--- src/rtl/branch_resolve_queue_if.sv ---
// Signal bundle between fetch/predictor, the execute branch unit, ROB retire and the
// branch resolve queue. The master side drives requests and the slave side is the queue.
interface branch_resolve_queue_if #(
   parameter int BRQ_SZ = 8,
   parameter int ADDR_W = 32,
   parameter int HIST_W = 4
);
   localparam int IDX_W = $clog2(BRQ_SZ);

   logic              alloc_valid;
   logic [ADDR_W-1:0] alloc_pc;
   logic              alloc_pred_taken;
   logic [ADDR_W-1:0] alloc_pred_target;
   logic [HIST_W-1:0] alloc_hist;
   logic              alloc_ready;
   logic [IDX_W-1:0]  alloc_idx;
   logic              resolve_valid;
   logic [IDX_W-1:0]  resolve_idx;
   logic              resolve_taken;
   logic [ADDR_W-1:0] resolve_target;
   logic [ADDR_W-1:0] resolve_fallthru;
   logic              mispredict;
   logic [ADDR_W-1:0] mispredict_pc;
   logic [IDX_W-1:0]  mispredict_idx;
   logic              retire_valid;
   logic              upd_valid;
   logic [ADDR_W-1:0] upd_pc;
   logic              upd_taken;
   logic [HIST_W-1:0] upd_hist;
   logic [IDX_W:0]    count;

   modport master (
      output alloc_valid, alloc_pc, alloc_pred_taken, alloc_pred_target, alloc_hist,
             resolve_valid, resolve_idx, resolve_taken, resolve_target, resolve_fallthru,
             retire_valid,
      input  alloc_ready, alloc_idx, mispredict, mispredict_pc, mispredict_idx,
             upd_valid, upd_pc, upd_taken, upd_hist, count
   );

   modport slave (
      input  alloc_valid, alloc_pc, alloc_pred_taken, alloc_pred_target, alloc_hist,
             resolve_valid, resolve_idx, resolve_taken, resolve_target, resolve_fallthru,
             retire_valid,
      output alloc_ready, alloc_idx, mispredict, mispredict_pc, mispredict_idx,
             upd_valid, upd_pc, upd_taken, upd_hist, count
   );
endinterface

--- src/rtl/branch_resolve_queue.sv ---
// In-flight branch tracker: allocates at fetch, checks predictions at execute (redirect +
// squash of younger entries), and emits predictor training updates at in-order retirement.
module branch_resolve_queue #(
   parameter int BRQ_SZ = 8,
   parameter int ADDR_W = 32,
   parameter int HIST_W = 4
) (
   input logic                   i_clock,
   input logic                   i_reset,
   branch_resolve_queue_if.slave bus
);
   localparam int IDX_W = $clog2(BRQ_SZ);
   localparam int PTR_W = IDX_W + 1;

   logic [PTR_W-1:0]              r_head, r_tail;
   logic [BRQ_SZ-1:0]             r_valid, r_resolved, r_pred_taken, r_act_taken;
   logic [BRQ_SZ-1:0][ADDR_W-1:0] r_pc, r_pred_tgt;
   logic [BRQ_SZ-1:0][HIST_W-1:0] r_hist;
   logic                          r_mis, r_upd_valid, r_upd_taken;
   logic [ADDR_W-1:0]             r_mis_pc, r_upd_pc;
   logic [IDX_W-1:0]              r_mis_idx;
   logic [HIST_W-1:0]             r_upd_hist;

   logic [IDX_W-1:0]  w_head_idx, w_tail_idx, w_res_idx, w_res_off;
   logic [PTR_W-1:0]  w_count, w_sq_tail;
   logic              w_full, w_res_ok, w_mis, w_alloc, w_ret_ok;
   logic [BRQ_SZ-1:0] w_young;

   assign w_head_idx = r_head[IDX_W-1:0];
   assign w_tail_idx = r_tail[IDX_W-1:0];
   assign w_res_idx  = bus.resolve_idx;
   assign w_count    = r_tail - r_head;
   assign w_full     = (w_head_idx == w_tail_idx) && (r_head[IDX_W] != r_tail[IDX_W]);

   assign w_res_ok = bus.resolve_valid && r_valid[w_res_idx] && !r_resolved[w_res_idx];
   assign w_mis    = w_res_ok && ((bus.resolve_taken != r_pred_taken[w_res_idx]) ||
                     (bus.resolve_taken && (bus.resolve_target != r_pred_tgt[w_res_idx])));
   // Wrong-path allocs arriving with a mispredict are dropped
   assign w_alloc  = bus.alloc_valid && !w_full && !w_mis;
   assign w_ret_ok = bus.retire_valid && r_valid[w_head_idx] && r_resolved[w_head_idx];

   // Distance from head gives age; the new tail keeps the correct wrap bit relative to head
   assign w_res_off = w_res_idx - w_head_idx;
   assign w_sq_tail = r_head + PTR_W'(w_res_off) + PTR_W'(1);

   always_comb begin
      w_young = '0;
      for (int i = 0; i < BRQ_SZ; i++)
         w_young[i] = w_mis && (IDX_W'(IDX_W'(i) - w_head_idx) > w_res_off);
   end

   always_ff @(posedge i_clock) begin
      if (i_reset) begin
         r_head      <= '0;
         r_tail      <= '0;
         r_valid     <= '0;
         r_resolved  <= '0;
         r_mis       <= 1'b0;
         r_mis_pc    <= '0;
         r_mis_idx   <= '0;
         r_upd_valid <= 1'b0;
         r_upd_pc    <= '0;
         r_upd_taken <= 1'b0;
         r_upd_hist  <= '0;
      end else begin
         if (w_ret_ok) r_head <= r_head + PTR_W'(1);
         if (w_mis)        r_tail <= w_sq_tail;
         else if (w_alloc) r_tail <= r_tail + PTR_W'(1);
         for (int i = 0; i < BRQ_SZ; i++) begin
            if (w_res_ok && (w_res_idx == IDX_W'(i))) r_resolved[i] <= 1'b1;
            if (w_alloc && (w_tail_idx == IDX_W'(i))) begin
               r_valid[i]    <= 1'b1;
               r_resolved[i] <= 1'b0;
            end else if (w_young[i] || (w_ret_ok && (w_head_idx == IDX_W'(i)))) begin
               r_valid[i] <= 1'b0;
            end
         end
         r_mis <= w_mis;
         if (w_mis) begin
            r_mis_idx <= w_res_idx;
            r_mis_pc  <= bus.resolve_taken ? bus.resolve_target : bus.resolve_fallthru;
         end
         r_upd_valid <= w_ret_ok;
         if (w_ret_ok) begin
            r_upd_pc    <= r_pc[w_head_idx];
            r_upd_taken <= r_act_taken[w_head_idx];
            r_upd_hist  <= r_hist[w_head_idx];
         end
      end
   end

   // Payload storage needs no reset: valid bits gate every use
   always_ff @(posedge i_clock) begin
      if (w_alloc) begin
         r_pc[w_tail_idx]         <= bus.alloc_pc;
         r_pred_taken[w_tail_idx] <= bus.alloc_pred_taken;
         r_pred_tgt[w_tail_idx]   <= bus.alloc_pred_target;
         r_hist[w_tail_idx]       <= bus.alloc_hist;
      end
      if (w_res_ok) r_act_taken[w_res_idx] <= bus.resolve_taken;
   end

   assign bus.alloc_ready    = !w_full;
   assign bus.alloc_idx      = w_tail_idx;
   assign bus.count          = w_count;
   assign bus.mispredict     = r_mis;
   assign bus.mispredict_pc  = r_mis_pc;
   assign bus.mispredict_idx = r_mis_idx;
   assign bus.upd_valid      = r_upd_valid;
   assign bus.upd_pc         = r_upd_pc;
   assign bus.upd_taken      = r_upd_taken;
   assign bus.upd_hist       = r_upd_hist;
endmodule

--- src/flat_wrapper.sv ---
// flat-port wrapper written by rule: the top's interface ports become plain ports
module branch_resolve_queue_flat 
#(
   parameter int BRQ_SZ = 8,
   parameter int ADDR_W = 32,
   parameter int HIST_W = 4
)
  (i_clock, i_reset, bus_alloc_valid, bus_alloc_pc, bus_alloc_pred_taken, bus_alloc_pred_target, bus_alloc_hist, bus_resolve_valid, bus_resolve_idx, bus_resolve_taken, bus_resolve_target, bus_resolve_fallthru, bus_retire_valid, bus_alloc_ready, bus_alloc_idx, bus_mispredict, bus_mispredict_pc, bus_mispredict_idx, bus_upd_valid, bus_upd_pc, bus_upd_taken, bus_upd_hist, bus_count);
  branch_resolve_queue_if #(.BRQ_SZ(BRQ_SZ), .ADDR_W(ADDR_W), .HIST_W(HIST_W)) bus_i ();
  input logic i_clock;
  input logic i_reset;
  input wire logic [$bits(bus_i.alloc_valid)-1:0] bus_alloc_valid;
  input wire logic [$bits(bus_i.alloc_pc)-1:0] bus_alloc_pc;
  input wire logic [$bits(bus_i.alloc_pred_taken)-1:0] bus_alloc_pred_taken;
  input wire logic [$bits(bus_i.alloc_pred_target)-1:0] bus_alloc_pred_target;
  input wire logic [$bits(bus_i.alloc_hist)-1:0] bus_alloc_hist;
  input wire logic [$bits(bus_i.resolve_valid)-1:0] bus_resolve_valid;
  input wire logic [$bits(bus_i.resolve_idx)-1:0] bus_resolve_idx;
  input wire logic [$bits(bus_i.resolve_taken)-1:0] bus_resolve_taken;
  input wire logic [$bits(bus_i.resolve_target)-1:0] bus_resolve_target;
  input wire logic [$bits(bus_i.resolve_fallthru)-1:0] bus_resolve_fallthru;
  input wire logic [$bits(bus_i.retire_valid)-1:0] bus_retire_valid;
  output wire logic [$bits(bus_i.alloc_ready)-1:0] bus_alloc_ready;
  output wire logic [$bits(bus_i.alloc_idx)-1:0] bus_alloc_idx;
  output wire logic [$bits(bus_i.mispredict)-1:0] bus_mispredict;
  output wire logic [$bits(bus_i.mispredict_pc)-1:0] bus_mispredict_pc;
  output wire logic [$bits(bus_i.mispredict_idx)-1:0] bus_mispredict_idx;
  output wire logic [$bits(bus_i.upd_valid)-1:0] bus_upd_valid;
  output wire logic [$bits(bus_i.upd_pc)-1:0] bus_upd_pc;
  output wire logic [$bits(bus_i.upd_taken)-1:0] bus_upd_taken;
  output wire logic [$bits(bus_i.upd_hist)-1:0] bus_upd_hist;
  output wire logic [$bits(bus_i.count)-1:0] bus_count;
  assign bus_i.alloc_valid = bus_alloc_valid;
  assign bus_i.alloc_pc = bus_alloc_pc;
  assign bus_i.alloc_pred_taken = bus_alloc_pred_taken;
  assign bus_i.alloc_pred_target = bus_alloc_pred_target;
  assign bus_i.alloc_hist = bus_alloc_hist;
  assign bus_i.resolve_valid = bus_resolve_valid;
  assign bus_i.resolve_idx = bus_resolve_idx;
  assign bus_i.resolve_taken = bus_resolve_taken;
  assign bus_i.resolve_target = bus_resolve_target;
  assign bus_i.resolve_fallthru = bus_resolve_fallthru;
  assign bus_i.retire_valid = bus_retire_valid;
  assign bus_alloc_ready = bus_i.alloc_ready;
  assign bus_alloc_idx = bus_i.alloc_idx;
  assign bus_mispredict = bus_i.mispredict;
  assign bus_mispredict_pc = bus_i.mispredict_pc;
  assign bus_mispredict_idx = bus_i.mispredict_idx;
  assign bus_upd_valid = bus_i.upd_valid;
  assign bus_upd_pc = bus_i.upd_pc;
  assign bus_upd_taken = bus_i.upd_taken;
  assign bus_upd_hist = bus_i.upd_hist;
  assign bus_count = bus_i.count;
  branch_resolve_queue #(.BRQ_SZ(BRQ_SZ), .ADDR_W(ADDR_W), .HIST_W(HIST_W)) u_core (.i_clock(i_clock), .i_reset(i_reset), .bus(bus_i));
endmodule
--- config.mk ---
export PLATFORM = ihp-sg13g2
export DESIGN_NAME = branch_resolve_queue_flat
export DESIGN_NICKNAME = d
export VERILOG_FILES = /design/src/rtl/branch_resolve_queue_if.sv /design/src/rtl/branch_resolve_queue.sv /design/src/flat_wrapper.sv
export SDC_FILE = /design/constraint.sdc
export NUM_CORES = 1
export LEC_CHECK = 0
export BUFFER_PORTS_ARGS = -buffer_cell sg13g2_buf_4
export CAP_MARGIN = 20
export CORE_ASPECT_RATIO = 2
export CORE_MARGIN = 25
export CORE_UTILIZATION = 55
export CTS_BUF_LIST = sg13g2_buf_2
export DETAILED_ROUTE_END_ITERATION = 10
export GPL_TIMING_DRIVEN = 0
export HOLD_SLACK_MARGIN = 0.08
export PLACE_DENSITY = 0.83
export SLEW_MARGIN = 20
export SYNTH_ARGS = -nofsm -noshare
export SYNTH_HDL_FRONTEND = slang
export SYNTH_SLANG_ARGS = --single-unit
--- constraint.sdc ---
create_clock -name i_clock -period 2 [get_ports i_clock]
set_input_delay 0.4 -clock i_clock [delete_from_list [all_inputs] [get_ports i_clock]]
set_output_delay 0.4 -clock i_clock [all_outputs]
set_load 0.05 [all_outputs]
==> summary.txt, run 1 <==
=====================================================================================
Outcome                                                                  finished, violations left
Violated checks                                                          max-fanout violations, negative setup slack
TritonCTS clock tree                                                            built
Cells after synthesis                                                            2368
I/O Pins                                                                          224
Final design utilization                                                        74.5%
Pwr/cell area                                                             424 nW/um^2
Post-synthesis cell area                                                   58700 um^2
Comb power frac                                                                 15.5%
Net switching power of the design                                             6.61 mW
Crit Reg-Reg Endpoint                                                    u_core.r_pred_tgt[70]$_DFFE_PP_
Min Clock Period, post-route                                                  2.68 ns
Largest driver fanout on the critical path                                          8
Worst EP required                                                             2.52 ns
Total power after layout                                                      33.3 mW
# clock sinks                                                                     658
Register bit count reported by yosys                                              658
Initial Utilization                                                             55.7%
Mean post-synth cell area                                                   24.8 um^2
Htree depth                                                                         5
Number of cells on the worst reg-to-reg path                                       14
Top library cells by usage in the layout, fill and taps aside            sg13g2_tiehi, sg13g2_dfrbpq_1, sg13g2_mux2_1
Sequential cell area fraction in the yosys report                               54.9%
Taps Inserted                                                                       0
Number of iterations in the first detailed-routing pass                             5
Class of the worst hold path                                             input pin to register
Antenna Nets Post-Route                                                             0
Setup Skew                                                                  0.0783 ns
Share of final-layout standard cells stronger than drive strength 1             19.8%
Maximum frequency from static timing analysis                                 372 MHz
Total vias in the final route                                                   25500
Final worst-path cycle share                                                     134%
Maximum number of pins on one net before global-route repair                       17
Number of buffers created by CTS                                                  182
Hold Vio Cnt, Final                                                                 0
Slew HR                                                                         80.1%
Post-route worst hold slack                                                  0.182 ns
Setup repair after global routing missed its margin                               yes
Floorplan Core Area                                                       105000 um^2
Critical path capture point type                                             register
All-Layer GR Usage                                                              13.9%
Crit path from                                                           bus_resolve_idx[2]
Number of DRC markers after the initial detailed-route iteration                 2498
Layout overhead on the synthesized area                                         33.7%
Share of total power consumed by net switching                                  19.8%
Post-DP HPWL                                                                113000 um
Clock Tree Root                                                          sg13g2_buf_2
DRC viols                                                                           0
Final weighted congestion in routability-driven placement                       0.573
Count of buffers inserted at the top-level ports                                  149
Worst setup path end                                                     u_core.r_pred_tgt[70]$_DFFE_PP_
Proportion of power drawn by the clock network                                  16.1%
Final antenna diode count                                                           0
Final setup vio count                                                             611
Std-Cell Rows                                                                     121
Total number of yosys warnings                                                      1
Setup ws final                                                              -0.685 ns
Library cells used by synthesis                                                    38
Via count of the first global-routing pass                                      25100
WL/cell                                                                       43.0 um
Initial antenna violation count                                                     0
Number of buffers between clock root and the deepest sink                           4
Overall die width                                                              281 um
Insertion delay to the later sink of the worst-skew pair                      0.70 ns
Worst R2R Setup Slack                                                        -0.59 ns
Sum of routed wire length over all layers                                   164000 um
Most frequent standard cell in the layout excluding fill and tap cells   sg13g2_tiehi
Pins over their fanout limit                                                        1
IR drop worst, VDD                                                            5.40 mV
Overflow left after global routing                                                  0
Slew Viols, Final                                                                   0
DIE AREA                                                                  144000 um^2
Global-route wire length before repair                                      223000 um
Internal power                                                                26.7 mW
Vertical extent of the die                                                     512 um
Register clock-pin slew on the reported worst setup and hold paths            0.07 ns
Total Nets Final                                                                 3893
Endpoint arrival time on the critical path                                    3.20 ns
Static Leak                                                                   2490 nW
Most frequently used flop master after synthesis                         sg13g2_dfrbpq_1
Crit start category                                                         input pin
Share of power burned in registers                                              68.4%
RR Startpoint                                                            u_core.r_pred_tgt[137]$_DFFE_PP_
Slew at the pin closest to its max-slew limit                                0.498 ns
Via-to-Cell Ratio                                                                6.71
Type of the setup path with the least slack                              input pin to register
Max cap viols                                                                       0
=====================================================================================
## layer usage
metal | up-vias | share of wire, % | wire (um) | global-route usage (%)
Metal5 | - | 0.14 | 234 | 0
Metal4 | 57 | 14 | 22600 | 4.13
Metal3 | 1719 | 34 | 55300 | 16.9
Metal2 | 12400 | 52 | 85700 | 37.1
Metal1 | 11300 | - | - | -
## cell families after synthesis
logic type,Yosys count,synth area share (%)
AND/OR/NAND/NOR,418,6.05
multiplexers,746,26.8
other,1,0.0124
flip-flops,658,54.9
AO/OA/AOI/OAI,217,3.71
XOR/XNOR,48,1.19
buffers and inverters,280,7.33
## registers in the layout, summed over array words and instances, names as in the netlist, 4 cells and up
register / count
u_core.r_pc: 256
u_core.r_pred_tgt: 256
u_core.bus.mispredict_pc: 32
u_core.bus.upd_pc: 32
u_core.r_act_taken: 8
u_core.r_valid: 8
u_core.bus.upd_hist: 4
u_core.r_tail: 4
u_core.r_head: 4
u_core.r_hist: 32
u_core.r_pred_taken: 8
u_core.r_resolved: 8
## cells in the mapped netlist (all sizes together) (19+ instances only)
cell / count / area (um^2)
a21oi: 70 / 657
a221oi: 22 / 319
a22oi: 27 / 293
buf: 264 / 4200
dfrbpq: 658 / 32200
mux2: 636 / 11500
mux4: 110 / 4190
nand2: 123 / 893
nand3: 69 / 626
nor2: 72 / 530
nor2b: 19 / 176
nor3: 80 / 726
o21ai: 93 / 844
xnor2: 37 / 537
## metrics by stage
stage	cell area, um^2	std cells	setup slack, ns	TNS [ns]
3_3_place_gp	66200	3174	-0.898	-485.49
2_1_floorplan	64100	3025	-0.0836	-42.50
6_report	78500	3805	-0.685	-364.71
3_5_place_dp	67400	3336	-2.92	-1577.35
5_1_grt	78500	3805	-0.675	-365.17
4_1_cts	77500	3790	-0.457	-228.12
## critical path: stages
cell and delay (ns):
sg13g2_buf_16 0.05, sg13g2_buf_4 0.13, sg13g2_buf_16 0.10, sg13g2_buf_8 0.10
sg13g2_buf_4 0.13, sg13g2_buf_2 0.19, sg13g2_a221oi_1 0.08, sg13g2_o21ai_1 0.32
sg13g2_xnor2_1 0.23, sg13g2_nand4_1 0.19, sg13g2_nor4_2 0.23, sg13g2_and4_1 0.25
sg13g2_buf_8 0.11, sg13g2_buf_16 0.07, sg13g2_o21ai_1 0.08, sg13g2_buf_8 0.12
sg13g2_buf_16 0.09, sg13g2_buf_16 0.07, sg13g2_buf_16 0.08, sg13g2_mux2_1 0.16
## layout make-up
cell class                      count  area (um^2)
Sequential cell                   658        32200
Fill cell                        3697        26900
Multi-Input combinational cell   1429        22600
Timing Repair Buffer              562        12400
Tie cell                          658         4780
Buffer                            244         4420
Clock buffer                      187         1700
Clock inverter                     51          287
Inverter                           16          111
## worst min-delay path by stage
stage,to,start,slack [ns],depth (start not counted)
floorplan,u_core.r_act_taken[2]$_DFFE_PP_,u_core.r_act_taken[2]$_DFFE_PP_,0.26,2
global placement,u_core.r_act_taken[0]$_DFFE_PP_,u_core.r_act_taken[0]$_DFFE_PP_,0.27,2
detailed placement,u_core.r_act_taken[2]$_DFFE_PP_,u_core.r_act_taken[2]$_DFFE_PP_,0.28,2
CTS,u_core.bus.mispredict_pc[12]$_SDFFE_PP0P_,bus_resolve_target[12],0.08,4
global route,u_core.bus.mispredict_pc[28]$_SDFFE_PP0P_,bus_resolve_fallthru[28],0.09,4
finish,u_core.bus.mispredict_pc[28]$_SDFFE_PP0P_,bus_resolve_fallthru[28],0.18,4
## repair_timing
| action | CTS | global route |
|---|---|---|
| resized for setup | 516 | 149 |
| endpoints found under the setup margin | 655 | 650 |
| hold buffers | 123 | 8 |
| gates cloned | 0 | 0 |
| setup buffers | 100 | 29 |
| pin swaps | 35 | 38 |
| endpoints found under the hold margin | 586 | 6 |
## power groups by stage
stage,logic (mW),clock network (mW),registers [mW]
4_1_cts,4.91,5.12,22.7
2_1_floorplan,3.33,0,22.6
6_report,5.17,5.37,22.8
5_1_grt,5.45,5.78,22.9
3_5_place_dp,4.29,0,23.0
3_3_place_gp,4.04,0,22.8
Note: power is estimated with default switching activity, not from simulation.
==> run 2: changes to the inputs <==
Settings changed: ABC_AREA set to 1, CORE_UTILIZATION 55 to 56, PLACE_DENSITY 0.83 to 0.84.
==> run 2 against run 1 <==
The flow still finishes with violations (max-fanout violations, negative setup slack); power is 7.8% higher; worst hold slack better by 0.016 ns; sequential power hardly changed; critical endpoint is now u_core.r_pred_tgt[111]$_DFFE_PP_; largest power group unchanged.
==> summary.txt, run 2 <==
=====================================================================================
Outcome                                                                  finished, violations left
Violated checks                                                          max-fanout violations, negative setup slack
Htree depth                                                                         5
Overflow left after global routing                                                  0
Total number of yosys warnings                                                      1
# clock sinks                                                                     658
Static Leak                                                                   2310 nW
Largest cells by area after synthesis                                    sg13g2_dfrbpq_1, sg13g2_nand2_1, sg13g2_nand3_1
Layout overhead on the synthesized area                                         44.9%
Slew Viols, Final                                                                   0
Post-synthesis cell area                                                   62100 um^2
Chain of cells forming the critical path                                 buf_8 > nor2_1 > nand2_1 > buf_2 > o21ai_1 > nor2_2 > nand3_1 > nand2_1 > nor2_2 > nand2_2 > nor2_2 > nor2b_2 > nand2_2 > nand2_2 > buf_2 > buf_1 > nand4_1 > buf_8 > buf_8 > buf_16 > nand2_1 > nand2_1
Number of iterations in the first detailed-routing pass                            11
Most repeated cell in the gate-level netlist after synthesis             sg13g2_nand2_1
Setup ws final                                                               -1.38 ns
Sequential cell area fraction in the yosys report                               51.9%
Vertical extent of the die                                                     521 um
Final weighted congestion in routability-driven placement                       0.543
Total vias in the final route                                                   47000
Worst EP required                                                             2.62 ns
Most frequent cells after synthesis                                      sg13g2_nand2_1, sg13g2_dfrbpq_1, sg13g2_nand3_1, sg13g2_o21ai_1, sg13g2_inv_1
Mean post-synth cell area                                                   15.2 um^2
Pins over their fanout limit                                                        1
WL/cell                                                                       54.9 um
Via count of the first global-routing pass                                      39000
Top library cells by usage in the layout, fill and taps aside            sg13g2_nand2_1, sg13g2_tiehi, sg13g2_dfrbpq_1
Most used routing layer in global routing                                      Metal2
Floorplan Core Area                                                       110000 um^2
Cell count after placement                                                       5167
Insertion delay to the later sink of the worst-skew pair                      0.81 ns
Most frequent standard cell in the layout excluding fill and tap cells   sg13g2_nand2_1
Cells after synthesis                                                            4088
Metal2 demand-to-capacity share in global routing                               52.4%
Routed Metal2 length                                                        112000 um
Final design utilization                                                        81.9%
Overall die width                                                              286 um
Total Nets Final                                                                 5869
TritonCTS clock tree                                                            built
All-Layer GR Usage                                                              23.6%
Grt Metal4 use                                                                  22.2%
Worst R2R Setup Slack                                                        -1.32 ns
Count of buffers inserted at the top-level ports                                  149
Global-route wire length before repair                                      373000 um
Most frequently used flop master after synthesis                         sg13g2_dfrbpq_1
Net switching power of the design                                             9.93 mW
Share of final-layout standard cells stronger than drive strength 1             26.5%
Endpoint arrival time on the critical path                                    4.00 ns
Max cap viols                                                                       0
Crit start category                                                         input pin
Taps Inserted                                                                       0
Antenna Nets Post-Route                                                             0
Setup repair after global routing missed its margin                               yes
Pwr/cell area                                                             399 nW/um^2
Largest regs                                                             u_core.r_pc: 256 flops, u_core.r_pred_tgt: 256 flops
Register clock-pin slew on the reported worst setup and hold paths            0.09 ns
Wire length on Metal4                                                       107000 um
Share of power burned in registers                                              63.0%
DIE AREA                                                                  149000 um^2
Library cells used by synthesis                                                    32
Library cell appearing most often on the critical path                   sg13g2_nand2_1
Hold Vio Cnt, Final                                                                 0
GR Layer Usage Metal3                                                           24.7%
Largest delay share family, worst path                                   simple AND/OR/NAND/NOR gates
Slew at the pin closest to its max-slew limit                                0.693 ns
DRC viols                                                                           0
Register bit count reported by yosys                                              658
Metal3 wire length                                                           91900 um
Final setup vio count                                                             651
Post-DP HPWL                                                                172000 um
Maximum frequency from static timing analysis                                 296 MHz
Share of total power consumed by net switching                                  27.7%
Type of the setup path with the least slack                              input pin to register
Via-to-Cell Ratio                                                                8.12
Class of the worst hold path                                             input pin to register
Yosys top cell area share                                                       51.9%
Final standard cell count with taps included and fillers excluded                5791
Post-route worst hold slack                                                  0.198 ns
Largest driver fanout on the critical path                                          8
Number of DRC markers after the initial detailed-route iteration                 9671
Critical path capture point type                                             register
Initial Utilization                                                             56.5%
Setup Skew                                                                   0.156 ns
IR drop worst, VDD                                                            17.0 mV
Library cell with the largest summed area after synthesis                sg13g2_dfrbpq_1
Min Clock Period, post-route                                                  3.38 ns
Clock Tree Root                                                          sg13g2_buf_2
Number of buffers between clock root and the deepest sink                           4
Final worst-path cycle share                                                     169%
Proportion of power drawn by the clock network                                  17.6%
Initial antenna violation count                                                     1
Longest individual stage delay on the worst path                              0.54 ns
Sum of routed wire length over all layers                                   318000 um
Comb power frac                                                                 19.4%
Worst path bufs/invs                                                                7
Number of buffers created by CTS                                                  185
Internal power                                                                26.0 mW
Std-Cell Rows                                                                     124
Maximum number of pins on one net before global-route repair                       17
Setup TNS                                                                  -569.61 ns
Slew HR                                                                         72.4%
I/O Pins                                                                          224
Slowest-stage cell, CP                                                   sg13g2_nand4_1
=====================================================================================
==> run 2: changes by cell type after synthesis, moves of 31 or more <==
cell             before   now
sg13g2_nor2_1        70   123
sg13g2_a221oi_1      22    65
sg13g2_mux4_1       110     0
sg13g2_nand3_1       69   587
sg13g2_a22oi_1       27    85
sg13g2_a21oi_1       66   113
sg13g2_nor3_1        80    11
sg13g2_nand2_1      123  1554
sg13g2_inv_1         13   170
sg13g2_mux2_1       636     0
sg13g2_nand2_2        0    31
sg13g2_buf_2         17   145
sg13g2_o21ai_1       93   183
==> run 2: routing by layer <==
layer	vias to the layer above	part of all wire [%]
Metal1	16500	-
Metal2	21500	35
Metal3	7378	29
Metal4	1697	34
Metal5	-	2.4
==> run 2: power groups by stage <==
stage          registers (mW)  logic, mW  clock network [mW]
2_1_floorplan            22.1       2.82                   0
3_3_place_gp             22.3       3.88                   0
3_5_place_dp             22.4       4.28                   0
4_1_cts                  22.1       5.31                5.28
5_1_grt                  22.6       6.98                6.38
6_report                 22.6       6.97                6.32
==> run 2: cells by family after synthesis <==
kind of cell	synth area share [%]
AOI/OAI and AO/OA	7.51
xor gates and xnor gates	0.421
buffers and inverters	9.74
DFF	51.9
other	0.0117
and+or+nand+nor	30.4
==> run 2: worst register-to-register path, stage by stage, from the launching register on <==
cell and delay, ns:
sg13g2_dfrbpq_1 0.22, sg13g2_nand2_1 0.08, sg13g2_nand2_1 0.30, sg13g2_nor2_2 0.22, sg13g2_nand3_1 0.15, sg13g2_nand2_1 0.11, sg13g2_nand2_1 0.09, sg13g2_nor2_1 0.10
sg13g2_nand3_1 0.21, sg13g2_nor2b_2 0.12, sg13g2_nand2_2 0.08, sg13g2_nand2_2 0.10, sg13g2_buf_2 0.12, sg13g2_buf_1 0.08, sg13g2_nand4_1 0.54, sg13g2_buf_8 0.28
sg13g2_buf_8 0.14, sg13g2_buf_16 0.09, sg13g2_nand2_1 0.08, sg13g2_nand2_1 0.10
==> run 2: cell type report <==
cell class                      count  area [um^2]
Sequential cell                   658        32200
Multi-Input combinational cell   2874        25600
Fill cell                        3176        20000
Timing Repair Buffer              823        17300
Buffer                            353         6970
Tie cell                          658         4780
Clock buffer                      193         1750
Inverter                          174          978
Clock inverter                     56          328
Antenna cell                        2         10.9
==> run 2: worst paths after layout <==
path	from	end	cells past startpoint
worst min-delay path	bus_resolve_idx[0]	u_core.bus.mispredict_idx[0]$_SDFFE_PP0P_	6
worst min register to register	u_core.r_pred_tgt[121]$_DFFE_PP_	u_core.r_pred_tgt[121]$_DFFE_PP_	2
worst max register to register	u_core.r_pred_tgt[35]$_DFFE_PP_	u_core.r_pred_tgt[111]$_DFFE_PP_	19
worst max-delay path	bus_resolve_idx[2]	u_core.r_pred_tgt[111]$_DFFE_PP_	22
==> run 2: metrics by stage <==
stage | cell area (um^2) | worst slack [ns] | power, mW
final | 90100 | -1.38 | 35.9
after global routing | 90000 | -1.20 | 36.0
after CTS | 87400 | -0.407 | 32.7
after detailed placement | 72000 | -3.66 | 26.7
after global placement | 70000 | -1.34 | 26.2
after floorplan | 67900 | -0.141 | 24.9
==> run 2: repair_timing <==
action	CTS	global route
hold endpoints to repair	589	0
pin swaps	81	96
gates resized for setup	1110	436
setup buffers	194	88
endpoints found under the setup margin	658	650
gates cloned	0	0
hold buffers	137	0
==> run 3: changes to the inputs <==
Settings changed: SKIP_CTS_REPAIR_TIMING set to 1.
==> run 3 against run 2 <==
The run still ends with max-fanout violations, negative setup slack unresolved; first-iteration DRC count decreased by 29%; count of clock-buffer cells in the layout did not move; highest routed layer unchanged; critical path type unchanged; critical path depth is 6 higher; largest cell class unchanged; maximum frequency is 16% higher; clock power fell by 4.9%; utilization down 2.8 points; worst hold slack worse by 0.020 ns; sequential cell count did not move; worst setup slack improved by 0.45 ns.
==> summary.txt, run 3 (synthesis results as in run 2) <==
=====================================================================================
Via-to-Cell Ratio                                                                7.40
Pwr/cell area                                                             397 nW/um^2
Final worst-path cycle share                                                     146%
# clock sinks                                                                     658
I/O Pins                                                                          224
Register clock-pin slew on the reported worst setup and hold paths            0.10 ns
Final design utilization                                                        79.0%
Wire length on Metal4                                                        85000 um
Type of the setup path with the least slack                              input pin to register
Most frequent standard cell in the layout excluding fill and tap cells   sg13g2_nand2_1
Initial antenna violation count                                                     0
Longest individual stage delay on the worst path                              0.27 ns
Initial Utilization                                                             56.5%
WL/cell                                                                       47.1 um
Overflow left after global routing                                                  0
Post-DP HPWL                                                                172000 um
Via count of the first global-routing pass                                      32000
Largest delay share family, worst path                                   simple AND/OR/NAND/NOR gates
Hold Path Stages                                                                    7
Slew HR                                                                         77.0%
Total Nets Final                                                                 5806
Critical path capture point type                                             register
Overall die width                                                              286 um
Htree depth                                                                         5
Final weighted congestion in routability-driven placement                       0.543
Number of DRC markers after the initial detailed-route iteration                 6890
DIE AREA                                                                  149000 um^2
Metal3 wire length                                                           79900 um
Slew at the pin closest to its max-slew limit                                0.577 ns
Worst EP required                                                             2.56 ns
Layout overhead on the synthesized area                                         39.9%
TritonCTS clock tree                                                            built
Hold Vio Cnt, Final                                                                 0
Setup repair after global routing missed its margin                               yes
Largest driver fanout on the critical path                                          8
Final setup vio count                                                             648
Taps Inserted                                                                       0
Largest regs                                                             u_core.r_pc: 256 flops, u_core.r_pred_tgt: 256 flops
Std-Cell Rows                                                                     124
Clock Tree Root                                                          sg13g2_buf_2
Global-route wire length before repair                                      285000 um
Outcome                                                                  finished, violations left
Violated checks                                                          max-fanout violations, negative setup slack
Count of buffers inserted at the top-level ports                                  149
Sum of routed wire length over all layers                                   270000 um
Slowest-stage cell, CP                                                   sg13g2_nand2_2
Slew Viols, Final                                                                   0
Min Clock Period, post-route                                                  2.93 ns
DRC viols                                                                           0
All-Layer GR Usage                                                              18.0%
Share of final-layout standard cells stronger than drive strength 1             21.9%
Static Leak                                                                   2380 nW
Crit start category                                                         input pin
Maximum frequency from static timing analysis                                 342 MHz
IR drop worst, VDD                                                            10.2 mV
Number of cells on the worst reg-to-reg path                                       23
Maximum number of pins on one net before global-route repair                       17
Pins over their fanout limit                                                        1
Class of the worst hold path                                             input pin to register
Hold endpoint                                                            u_core.r_tail[1]$_SDFFE_PP0P_
Floorplan Core Area                                                       110000 um^2
Endpoint arrival time on the critical path                                    3.48 ns
Crit Reg-Reg Endpoint                                                    u_core.r_pc[212]$_DFFE_PP_
Top library cells by usage in the layout, fill and taps aside            sg13g2_nand2_1, sg13g2_tiehi, sg13g2_dfrbpq_1
Setup Skew                                                                  0.0910 ns
Number of buffers between clock root and the deepest sink                           4
Number of iterations in the first detailed-routing pass                             9
Setup TNS                                                                  -424.39 ns
Setup ws final                                                              -0.927 ns
Number of buffers created by CTS                                                  185
Antenna Nets Post-Route                                                             0
Library cell appearing most often on the critical path                   sg13g2_buf_16
Worst path bufs/invs                                                               13
Worst R2R Setup Slack                                                        -0.78 ns
Total vias in the final route                                                   42400
Routed Metal2 length                                                        102000 um
Insertion delay to the later sink of the worst-skew pair                      0.74 ns
Vertical extent of the die                                                     521 um
RR Startpoint                                                            u_core.r_pred_tgt[250]$_DFFE_PP_
Max cap viols                                                                       0
Min-Delay Startpoint                                                     bus_resolve_idx[0]
=====================================================================================
run 3: report_power, final:
part / total, mW / switching (mW) / internal (mW)
registers: 22.4 / 1.24 / 21.2
logic: 6.15 / 3.56 / 2.59
clock network: 6.01 / 4.00 / 2.02
total: 34.6 / 8.80 / 25.8
run 3: worst max path at each step:
stage                                  endpoint                from  cells past startpoint  slack [ns]
2_1_floorplan  u_core.r_pred_tgt[193]$_DFFE_PP_  bus_resolve_idx[0]                     24       -0.14
3_3_place_gp   u_core.r_pred_tgt[196]$_DFFE_PP_  bus_resolve_idx[0]                     23       -1.34
3_5_place_dp   u_core.r_pred_tgt[195]$_DFFE_PP_  bus_resolve_idx[1]                     30       -3.66
4_1_cts        u_core.r_pred_tgt[195]$_DFFE_PP_  bus_resolve_idx[1]                     30       -2.96
5_1_grt              u_core.r_pc[212]$_DFFE_PP_  bus_resolve_idx[0]                     29       -0.80
6_report             u_core.r_pc[212]$_DFFE_PP_  bus_resolve_idx[0]                     28       -0.93
run 3: stage by stage:
step / setup WS, ns / power, mW / hold WS [ns] / instance area [um^2] / std cells
finish: -0.927 / 34.6 / 0.178 / 86900 / 5727
floorplan: -0.141 / 24.9 / 0.265 / 67900 / 4745
global placement: -1.34 / 26.2 / 0.275 / 70000 / 4894
CTS: -2.96 / 31.7 / -0.114 / 74100 / 5416
global route: -0.800 / 35.0 / 0.124 / 86900 / 5726
detailed placement: -3.66 / 26.7 / 0.279 / 72000 / 5167
run 3: worst min-delay path, stage by stage:
cell and delay (ns):
sg13g2_buf_16 0.06, sg13g2_nand2_2 0.10, sg13g2_nor2b_1 0.10, sg13g2_nand2_1 0.04, sg13g2_nand2_1 0.06, sg13g2_nor2b_1 0.06
sg13g2_nor2b_1 0.06
run 3: cell type report:
class	instances	area (um^2)
Sequential cell	658	32200
Multi-Input combinational cell	2874	24800
Fill cell	3624	23100
Timing Repair Buffer	753	15200
Buffer	360	6840
Tie cell	658	4780
Clock buffer	193	1750
Inverter	174	980
Clock inverter	56	328
Antenna cell	1	5.44
run 3: metal layers:
layer	vias to the layer above	global-route usage, %	part of all wire, %
Metal4	817	11.3	31
Metal3	5761	20.4	30
Metal5	-	0	1.1
Metal2	19500	43.7	38
Metal1	16300	-	-
